## src/rtl/run_host_if.sv

```systemverilog
// Host-side run controller bus: load stream, core handshake, data-memory port, result stream, status.
interface run_host_if #(
  parameter int unsigned AW = 8,
  parameter int unsigned DW = 8,
  parameter int unsigned CW = 16
);
  logic          start;
  logic [AW-1:0] rd_base;
  logic [AW:0]   rd_len;

  logic          ld_valid;
  logic [AW-1:0] ld_addr;
  logic [DW-1:0] ld_data;
  logic          ld_last;
  logic          ld_ready;

  logic          core_hold;
  logic          core_req;
  logic          core_done;

  logic          mem_sel;
  logic          mem_wr_en;
  logic [AW-1:0] mem_addr;
  logic [DW-1:0] mem_wdata;
  logic [DW-1:0] mem_rdata;

  logic          out_valid;
  logic [DW-1:0] out_data;
  logic          out_last;
  logic          out_ready;

  logic          busy;
  logic          fin;
  logic          timed_out;
  logic [CW-1:0] cycle_count;

  // Controller side
  modport master (
    input  start, rd_base, rd_len,
    input  ld_valid, ld_addr, ld_data, ld_last,
    input  core_done, mem_rdata, out_ready,
    output ld_ready, core_hold, core_req,
    output mem_sel, mem_wr_en, mem_addr, mem_wdata,
    output out_valid, out_data, out_last,
    output busy, fin, timed_out, cycle_count
  );

  // Host / core / memory side
  modport slave (
    output start, rd_base, rd_len,
    output ld_valid, ld_addr, ld_data, ld_last,
    output core_done, mem_rdata, out_ready,
    input  ld_ready, core_hold, core_req,
    input  mem_sel, mem_wr_en, mem_addr, mem_wdata,
    input  out_valid, out_data, out_last,
    input  busy, fin, timed_out, cycle_count
  );
endinterface

```

## src/rtl/run_host.sv

```systemverilog
// Run controller: preload data memory, kick the core, time the run, drain a result window.
module run_host #(
  parameter int unsigned AW      = 8,
  parameter int unsigned DW      = 8,
  parameter int unsigned CW      = 16,
  parameter int unsigned TIMEOUT = 4096
) (
  input  logic       clk,
  input  logic       reset,
  run_host_if.master bus
);
  localparam int unsigned   RW       = AW + 1;
  localparam logic [CW-1:0] CNT_LAST = CW'(TIMEOUT - 1);

  typedef enum logic [2:0] {
    S_IDLE  = 3'd0,
    S_LOAD  = 3'd1,
    S_KICK  = 3'd2,
    S_RUN   = 3'd3,
    S_DRAIN = 3'd4,
    S_FIN   = 3'd5
  } state_e;

  state_e        state_q, state_d;
  logic [AW-1:0] ptr_q, ptr_d;
  logic [RW-1:0] rem_q, rem_d;
  logic [CW-1:0] cnt_q, cnt_d;
  logic          to_q, to_d;

  // State and datapath registers
  always_ff @(posedge clk or negedge reset) begin
    if (!reset) begin
      state_q <= S_IDLE;
      ptr_q   <= AW'(0);
      rem_q   <= RW'(0);
      cnt_q   <= CW'(0);
      to_q    <= 1'b0;
    end else begin
      state_q <= state_d;
      ptr_q   <= ptr_d;
      rem_q   <= rem_d;
      cnt_q   <= cnt_d;
      to_q    <= to_d;
    end
  end

  // Next state plus read window, cycle counter and timeout flag
  always_comb begin
    state_d = state_q;
    ptr_d   = ptr_q;
    rem_d   = rem_q;
    cnt_d   = cnt_q;
    to_d    = to_q;
    case (state_q)
      S_IDLE: begin
        if (bus.start) begin
          ptr_d   = bus.rd_base;
          rem_d   = bus.rd_len;
          cnt_d   = CW'(0);
          to_d    = 1'b0;
          state_d = S_LOAD;
        end
      end
      S_LOAD: begin
        // ld_ready is high throughout LOAD, so valid alone means accepted
        if (bus.ld_valid && bus.ld_last) state_d = S_KICK;
      end
      S_KICK: begin
        cnt_d   = CW'(0);
        state_d = S_RUN;
      end
      S_RUN: begin
        // done takes priority over a coincident timeout
        if (bus.core_done) begin
          state_d = S_DRAIN;
        end else if (cnt_q == CNT_LAST) begin
          to_d    = 1'b1;
          state_d = S_DRAIN;
        end else begin
          cnt_d = cnt_q + CW'(1);
        end
      end
      S_DRAIN: begin
        if (rem_q == RW'(0)) begin
          state_d = S_FIN;
        end else if (bus.out_ready) begin
          ptr_d = ptr_q + AW'(1);
          rem_d = rem_q - RW'(1);
          if (rem_q == RW'(1)) state_d = S_FIN;
        end
      end
      S_FIN:   state_d = S_IDLE;
      default: state_d = S_IDLE;
    endcase
  end

  // Outputs decoded from state; memory port and result stream pass through combinationally
  always_comb begin
    bus.ld_ready    = 1'b0;
    bus.core_hold   = 1'b1;
    bus.core_req    = 1'b0;
    bus.mem_sel     = 1'b1;
    bus.mem_wr_en   = 1'b0;
    bus.mem_addr    = AW'(0);
    bus.mem_wdata   = DW'(0);
    bus.out_valid   = 1'b0;
    bus.out_data    = DW'(0);
    bus.out_last    = 1'b0;
    bus.fin         = 1'b0;
    bus.busy        = (state_q != S_IDLE);
    bus.timed_out   = to_q;
    bus.cycle_count = cnt_q;
    case (state_q)
      S_LOAD: begin
        bus.ld_ready  = 1'b1;
        bus.mem_wr_en = bus.ld_valid;
        bus.mem_addr  = bus.ld_addr;
        bus.mem_wdata = bus.ld_data;
      end
      S_KICK: begin
        bus.core_hold = 1'b0;
        bus.mem_sel   = 1'b0;
        bus.core_req  = 1'b1;
      end
      S_RUN: begin
        bus.core_hold = 1'b0;
        bus.mem_sel   = 1'b0;
      end
      S_DRAIN: begin
        bus.mem_addr  = ptr_q;
        bus.out_valid = (rem_q != RW'(0));
        bus.out_data  = bus.mem_rdata;
        bus.out_last  = (rem_q == RW'(1));
      end
      S_FIN:   bus.fin = 1'b1;
      default: ;
    endcase
  end
endmodule

```

## src/flat_wrapper.sv

```systemverilog
// flat-port wrapper written by rule: the top's interface ports become plain ports
module run_host_flat 
#(
  parameter int unsigned AW      = 8,
  parameter int unsigned DW      = 8,
  parameter int unsigned CW      = 16,
  parameter int unsigned TIMEOUT = 4096
)
  (clk, reset, bus_start, bus_rd_base, bus_rd_len, bus_ld_valid, bus_ld_addr, bus_ld_data, bus_ld_last, bus_core_done, bus_mem_rdata, bus_out_ready, bus_ld_ready, bus_core_hold, bus_core_req, bus_mem_sel, bus_mem_wr_en, bus_mem_addr, bus_mem_wdata, bus_out_valid, bus_out_data, bus_out_last, bus_busy, bus_fin, bus_timed_out, bus_cycle_count);
  run_host_if #(.AW(AW), .DW(DW), .CW(CW)) bus_i ();
  input  logic clk;
  input  logic reset;
  input wire logic [$bits(bus_i.start)-1:0] bus_start;
  input wire logic [$bits(bus_i.rd_base)-1:0] bus_rd_base;
  input wire logic [$bits(bus_i.rd_len)-1:0] bus_rd_len;
  input wire logic [$bits(bus_i.ld_valid)-1:0] bus_ld_valid;
  input wire logic [$bits(bus_i.ld_addr)-1:0] bus_ld_addr;
  input wire logic [$bits(bus_i.ld_data)-1:0] bus_ld_data;
  input wire logic [$bits(bus_i.ld_last)-1:0] bus_ld_last;
  input wire logic [$bits(bus_i.core_done)-1:0] bus_core_done;
  input wire logic [$bits(bus_i.mem_rdata)-1:0] bus_mem_rdata;
  input wire logic [$bits(bus_i.out_ready)-1:0] bus_out_ready;
  output wire logic [$bits(bus_i.ld_ready)-1:0] bus_ld_ready;
  output wire logic [$bits(bus_i.core_hold)-1:0] bus_core_hold;
  output wire logic [$bits(bus_i.core_req)-1:0] bus_core_req;
  output wire logic [$bits(bus_i.mem_sel)-1:0] bus_mem_sel;
  output wire logic [$bits(bus_i.mem_wr_en)-1:0] bus_mem_wr_en;
  output wire logic [$bits(bus_i.mem_addr)-1:0] bus_mem_addr;
  output wire logic [$bits(bus_i.mem_wdata)-1:0] bus_mem_wdata;
  output wire logic [$bits(bus_i.out_valid)-1:0] bus_out_valid;
  output wire logic [$bits(bus_i.out_data)-1:0] bus_out_data;
  output wire logic [$bits(bus_i.out_last)-1:0] bus_out_last;
  output wire logic [$bits(bus_i.busy)-1:0] bus_busy;
  output wire logic [$bits(bus_i.fin)-1:0] bus_fin;
  output wire logic [$bits(bus_i.timed_out)-1:0] bus_timed_out;
  output wire logic [$bits(bus_i.cycle_count)-1:0] bus_cycle_count;
  assign bus_i.start = bus_start;
  assign bus_i.rd_base = bus_rd_base;
  assign bus_i.rd_len = bus_rd_len;
  assign bus_i.ld_valid = bus_ld_valid;
  assign bus_i.ld_addr = bus_ld_addr;
  assign bus_i.ld_data = bus_ld_data;
  assign bus_i.ld_last = bus_ld_last;
  assign bus_i.core_done = bus_core_done;
  assign bus_i.mem_rdata = bus_mem_rdata;
  assign bus_i.out_ready = bus_out_ready;
  assign bus_ld_ready = bus_i.ld_ready;
  assign bus_core_hold = bus_i.core_hold;
  assign bus_core_req = bus_i.core_req;
  assign bus_mem_sel = bus_i.mem_sel;
  assign bus_mem_wr_en = bus_i.mem_wr_en;
  assign bus_mem_addr = bus_i.mem_addr;
  assign bus_mem_wdata = bus_i.mem_wdata;
  assign bus_out_valid = bus_i.out_valid;
  assign bus_out_data = bus_i.out_data;
  assign bus_out_last = bus_i.out_last;
  assign bus_busy = bus_i.busy;
  assign bus_fin = bus_i.fin;
  assign bus_timed_out = bus_i.timed_out;
  assign bus_cycle_count = bus_i.cycle_count;
  run_host #(.AW(AW), .DW(DW), .CW(CW), .TIMEOUT(TIMEOUT)) u_core (.clk(clk), .reset(reset), .bus(bus_i));
endmodule
```

## config.mk

```make
export PLATFORM = asap7
export DESIGN_NAME = run_host_flat
export DESIGN_NICKNAME = d
export VERILOG_FILES = /design/src/rtl/run_host_if.sv /design/src/rtl/run_host.sv /design/src/flat_wrapper.sv
export SDC_FILE = /design/constraint.sdc
export NUM_CORES = 1
export LEC_CHECK = 0
export BUFFER_PORTS_ARGS = -buffer_cell BUFx2_ASAP7_75t_R
export CAP_MARGIN = 10
export CORE_MARGIN = 1.5
export CORE_UTILIZATION = 53
export CORNER = TC
export CTS_CLUSTER_DIAMETER = 30
export DETAILED_ROUTE_END_ITERATION = 7
export GPL_TIMING_DRIVEN = 0
export PLACE_DENSITY = 0.81
export SKIP_CTS_REPAIR_TIMING = 1
export SYNTH_ARGS = -nofsm -noshare
export SYNTH_HDL_FRONTEND = slang
export SYNTH_SLANG_ARGS = --single-unit
```

## constraint.sdc

```tcl
# times in ps, capacitances in fF
create_clock -name clk -period 374 [get_ports clk]
set_input_delay 37.4 -clock clk [delete_from_list [all_inputs] [get_ports clk]]
set_output_delay 37.4 -clock clk [all_outputs]
set_load 3 [all_outputs]
```

==> results of run 1 <==
==> sequential cells by signal, summed over array words and instances (netlist names) <==
| signal | flops |
|---|---|
| u_core.bus.cycle_count | 16 |
| u_core.bus.timed_out | 1 |
| u_core.ptr_q | 8 |
| u_core.rem_q | 9 |
| u_core.state_q | 3 |
==> area by class of cell <==
cell class | instances | share of cell area
sequential | 37 | 0.270
clock inverter | 1 | 0.00197
buffer | 22 | 0.0382
clock buffer | 7 | 0.0143
tie | 37 | 0.0312
timing repair buffer | 104 | 0.147
multi-input combinational | 212 | 0.433
tap | 62 | 0.0348
inverter | 35 | 0.0295
==> final timing paths <==
kind | start | endpoint | cells past startpoint
hold / removal | bus_core_done | u_core.bus.timed_out$_DFFE_PN0P_ | 3
hold reg to reg | u_core.bus.cycle_count[15]$_DFFE_PN0P_ | u_core.bus.cycle_count[15]$_DFFE_PN0P_ | 1
setup / recovery | u_core.state_q[2]$_DFFE_PN0P_ | bus_mem_wdata[0] | 6
max in group asynchronous | reset | u_core.ptr_q[1]$_DFFE_PN0P_ | 1
setup reg to reg | u_core.bus.cycle_count[3]$_DFFE_PN0P_ | u_core.bus.cycle_count[11]$_DFFE_PN0P_ | 8
min in group asynchronous | reset | u_core.rem_q[5]$_DFFE_PN0P_ | 1
==> cell families after synthesis <==
logic type	count (synthesis)	share of synthesized area
and+or+nand+nor	110	0.262
AOI/OAI and AO/OA	102	0.298
buffers and inverters	57	0.0868
DFF	37	0.352
other	1	0.00110
==> synthesized netlist by cell type <==
master	number	area, µm²
BUFx2	14	1.02
AND3x1	12	1.05
BUFx3	4	0.350
AND4x1	5	0.510
OR4x1	11	1.12
DFFASRHQNx1	37	14.0
TIEHIx1	1	0.0437
AO22x2	1	0.146
AOI22x1	6	0.875
AOI21x1	5	0.583
AO221x1	1	0.146
AO22x1	10	1.31
AO21x1	23	2.01
OAI21x1	18	2.10
BUFx4f	1	0.117
AND2x2	28	2.45
NAND2x1	7	0.612
OR5x1	2	0.233
INVx1	35	1.53
AND5x1	1	0.117
OA22x2	2	0.292
OA21x2	21	2.14
OR3x1	26	2.27
NOR2x1	5	0.437
OAI22x1	3	0.437
OA211x2	1	0.117
BUFx6f	3	0.437
AND5x2	1	0.292
NOR3x1	4	0.642
AOI211x1	7	1.22
AO32x1	4	0.467
OR2x2	8	0.700
==> per-layer routing <==
metal  vias to the layer above  GRT usage
M1                        1347          -
M2                        1890      0.202
M3                         252      0.165
M4                          68     0.0229
M5                           0     0.0340
M6                           0          0
M7                           -          0
==> worst min-delay path, cell delays in order <==
cell and delay (ps):
BUFx2 16, OR4x1 18, AOI21x1 9
==> power by group through the flow <==
stage               Combinational (W)  Sequential, W  Clock (W)
floorplan                    0.000364       0.000192          0
global placement             0.000453       0.000197          0
global route                 0.000492       0.000197  0.0000832
detailed placement           0.000457       0.000197          0
CTS                          0.000458       0.000194  0.0000790
finish                       0.000471       0.000195  0.0000788
==> metrics by stage <==
step | total power [W] | instances | cell area (µm²) | setup TNS [ps] | hold slack, ps
detailed placement | 0.000654 | 502 | 50.3 | 0 | 60.2
finish | 0.000745 | 517 | 51.9 | 0 | 3.90
global route | 0.000773 | 517 | 51.9 | 0 | 1.29
CTS | 0.000731 | 510 | 51.1 | -140 | -3.93
global placement | 0.000650 | 502 | 50.3 | 0 | 60.4
floorplan | 0.000555 | 343 | 41.4 | 0 | 16.2
==> flow_summary.toml, run 1 <==
[run_status]
status = "complete, no violations"

[synth]
seq_area_frac_synth = 0.352
syn_area_um2 = 39.8
syn_avg_cell_area_um2 = 0.130
yosys_warnings = 1
synth_seq_cells = 37
synth_cell_type_count = 32
synthCells = 307

[global_routing]
grt_first_pass_wirelength_mm = 1.55
grt_util_all_layers = 0.0868
grt_start_max_net_pins = 38
grt_pass1_vias = 3215
overflow = 0

[placed_design]
dp_hpwl_um = 759
place.gp.congestion = 0.550
pre_cts_slack_ps = 48.7
port_buffers = 97

[drt]
drt-wirelength-per-cell_um = 1.89
route.m3.wl_um = 453
wl_um = 978
postRouteAntennaNets = 0
drtIter0Drc = 95
vias = 3557
top_layer = "M5"
viasPerCell = 6.88
remaining_drc_errors = 0
drt_first_pass_iters = 2
wl_m4_um = 92
wl_m2_um = 372

[sta]
setup_ws_ps = 13.9
setup_violations = 0
final-hold-violation-count = 0
clock.fmax_ghz = 2.78
worst_pin_slew_ps = 162
drv_slew = 0
period_share = 0.963
clock_skew_ps = 5.05
relSlewSlack = 0.493
finalCriticalPeriod_ps = 360
rsz0062_at_grt = "no"

[floorplanning]
pin_count = 98
start_util = 0.551
die_width_um = 11.7
die_height_um = 11.7
num_rows = 31
core_um2 = 72.3
die-area_um2 = 136

[power_and_ir_drop]
p_seq_frac = 0.261
p_leak_nw = 40.5
p_sw_w = 0.000343
power_frac_comb = 0.633
ir_drop_uv = 4990
power_density_nw_per_um2 = 14400
power_frac_clock = 0.106
intPower_w = 0.000402
switching_share = 0.461

[worst_setup_path]
worstSetupStartpointType = "flip-flop"
path_class = "reg -> out"
cp_slowest_cell = "DFFASRHQNx1"
crit_top_cell = "BUFx2"
path_cells = "BUFx2, NAND2x1, NOR2x2, BUFx2, AND2x2, BUFx2"
cp_max_fo = 10
end_kind = "output port"
path_buf_inv = 3
arrival_ps = 323
cp.required_ps = 337
r2r_setup_slack_ps = 38
slowest_delay_ps = 77
cp_top_family = "buffers and inverters"

[layout]
antennaDiodeCount = 0
final_cell_mix = "119 x BUFx2, 37 x DFFASRHQNx1, 37 x TIEHIx1"
area_growth_pct = 30.3
register_area_um2 = 14.0
fin_nets = 502
fillers = 418
utilization = 0.718
layout_commonest_cell = "BUFx2"
multi_input_area_um2 = 22.5
layout-drive-gt1-share = 0.437

[hold_path]
hp-class = "in -> reg"

[clock_network]
cts_tree = "built"
cts-root-buf = "BUFx2"
cts_made_buffers = 5
cts_buffer_depth = 2
htree_levels = 2
path_clk_slew_ps = 38
clock-sinks = 37
clk_latency_ps = 55

[job]
max_cap_violations = 0
No activity file was read; power rests on OpenSTA's default activity.
==> inputs of run 2 (changes only) <==
- HOLD_SLACK_MARGIN: default -> 8.0
==> run 2 against run 1 <==
Routed wire length down 0.20%; flip-flop and latch count did not move; power barely moved; first-iteration DRC count shrank 14%; critical path depth increased by 1; design area rose by 0.14%; sequential share of layout area about the same; critical path type unchanged; critical endpoint is now bus_mem_addr[6]; highest routed layer unchanged.
==> flow_summary.toml, run 2 (synthesis gave the netlist of run 1 again) <==
[run_status]
status = "complete, no violations"

[layout]
fillers = 417
finalInstanceArea_um2 = 52.0
antennaDiodeCount = 0
area_growth_pct = 30.5
fin_cells = 518
layout-drive-gt1-share = 0.439
final_cell_mix = "120 x BUFx2, 37 x DFFASRHQNx1, 37 x TIEHIx1"
layout_commonest_cell = "BUFx2"
largest_register_ffs = 16
fin_nets = 503

[global_routing]
grt_util_all_layers = 0.0868
overflow = 0
grt_start_max_net_pins = 38
grt_pass1_vias = 3215
grt_first_pass_wirelength_mm = 1.55

[clock_network]
cts_tree = "built"
cts_buffer_depth = 2
cts-root-buf = "BUFx2"
htree_levels = 2
cts_made_buffers = 5
clock-sinks = 37
path_clk_slew_ps = 39
clk_latency_ps = 55

[sta]
finalCriticalPeriod_ps = 360
drv_slew = 0
final-hold-violation-count = 0
relSlewSlack = 0.488
holdWs_ps = 7.33
setup_violations = 0
worst_pin_slew_ps = 164
clock.fmax_ghz = 2.78
period_share = 0.963
clock_skew_ps = 5.18
rsz0062_at_grt = "no"

[worst_setup_path]
end_kind = "output port"
arrival_ps = 323
cp_slowest_cell = "DFFASRHQNx1"
cp.required_ps = 337
slowest_delay_ps = 63
r2r_cells = 8
cp_top_family = "buffers and inverters"
crit_top_cell = "BUFx2"
path_class = "reg -> out"
path_cells = "BUFx2, NAND2x2, NOR2x2, BUFx4f, BUFx2, AO22x1, BUFx2"
path_depth = 7
worstSetupStartpointType = "flip-flop"
cp_max_fo = 10
path_buf_inv = 4

[floorplanning]
num_rows = 31
die-area_um2 = 136
die_height_um = 11.7
die_width_um = 11.7
core_um2 = 72.3
pin_count = 98
start_util = 0.551

[drt]
drt_first_pass_iters = 2
drtIter0Drc = 82
wl_um = 976
postRouteAntennaNets = 0
drt-wirelength-per-cell_um = 1.88
remaining_drc_errors = 0
vias = 3571
viasPerCell = 6.89

[placed_design]
dp_hpwl_um = 759
place_inst = 502
place.gp.congestion = 0.550
port_buffers = 97
placed_area_um2 = 50.3

[hold_path]
hp-class = "in -> async"

[power_and_ir_drop]
p_total_w = 0.000744
ir_drop_uv = 4980
power_density_nw_per_um2 = 14300
p_leak_nw = 40.6

[job]
max_cap_violations = 0
[run 2: cell types whose count changed in the layout (fill, tap and decap cells not counted), sizes merged]
| cell | before | now |
|---|---|---|
| BUF | 133 | 134 |
[run 2: final timing paths]
check                                                             from                                     end  slack [ps]
max in group asynchronous                                        reset             u_core.ptr_q[1]$_DFFE_PN0P_         332
worst min register to register  u_core.bus.cycle_count[15]$_DFFE_PN0P_  u_core.bus.cycle_count[15]$_DFFE_PN0P_          58
worst min-delay path                                             reset             u_core.rem_q[5]$_DFFE_PN0P_           7
worst max-delay path                     u_core.state_q[1]$_DFFE_PN0P_                         bus_mem_addr[6]          14
min in group clk                                             bus_start        u_core.bus.timed_out$_DFFE_PN0P_          12
worst max register to register   u_core.bus.cycle_count[3]$_DFFE_PN0P_  u_core.bus.cycle_count[11]$_DFFE_PN0P_          38
[run 2: power breakdown]
group          leakage (nW)  total [W]  switching [W]  internal, W
clock                  1.01  0.0000786      0.0000431    0.0000354
sequential             6.03   0.000195      0.0000428     0.000152
combinational          33.5   0.000471       0.000257     0.000215
[run 2: area by class of cell]
type | instances | area (µm²) | area share
Clock inverter | 1 | 0.102 | 0.00196
Tap cell | 62 | 1.81 | 0.0348
Clock buffer | 7 | 0.744 | 0.0143
Inverter | 35 | 1.53 | 0.0295
Sequential cell | 37 | 14.0 | 0.270
Buffer | 22 | 1.98 | 0.0382
Multi-Input combinational cell | 212 | 22.5 | 0.432
Tie cell | 37 | 1.62 | 0.0311
Timing Repair Buffer | 105 | 7.68 | 0.148
[run 2: worst register-to-register path, stage delays in order (launching register included)]
cell         delay (ps)
DFFASRHQNx1          78
OR5x1                51
BUFx3                28
OR4x1                45
BUFx6f               24
NOR3x1               19
BUFx4f               31
OR4x1                24
OA21x2               21
[run 2: through the flow]
| stage | setup slack, ps | TNS [ps] | util |
|---|---|---|---|
| 6_report | 13.8 | 0 | 0.719 |
| 3_3_place_gp | 51.5 | 0 | 0.695 |
| 3_5_place_dp | 48.7 | 0 | 0.695 |
| 2_1_floorplan | 65.5 | 0 | - |
| 5_1_grt | 2.03 | 0 | 0.719 |
| 4_1_cts | -20.0 | -140 | 0.707 |
[run 2: layer usage]
metal  up-vias  wire length [µm]  global-route usage
M7           -                 0                   0
M6           0                 0                   0
M5           0                59              0.0340
M4          64                90              0.0229
M3         247               454               0.165
M2        1911               372               0.202
M1        1349                 -                   -
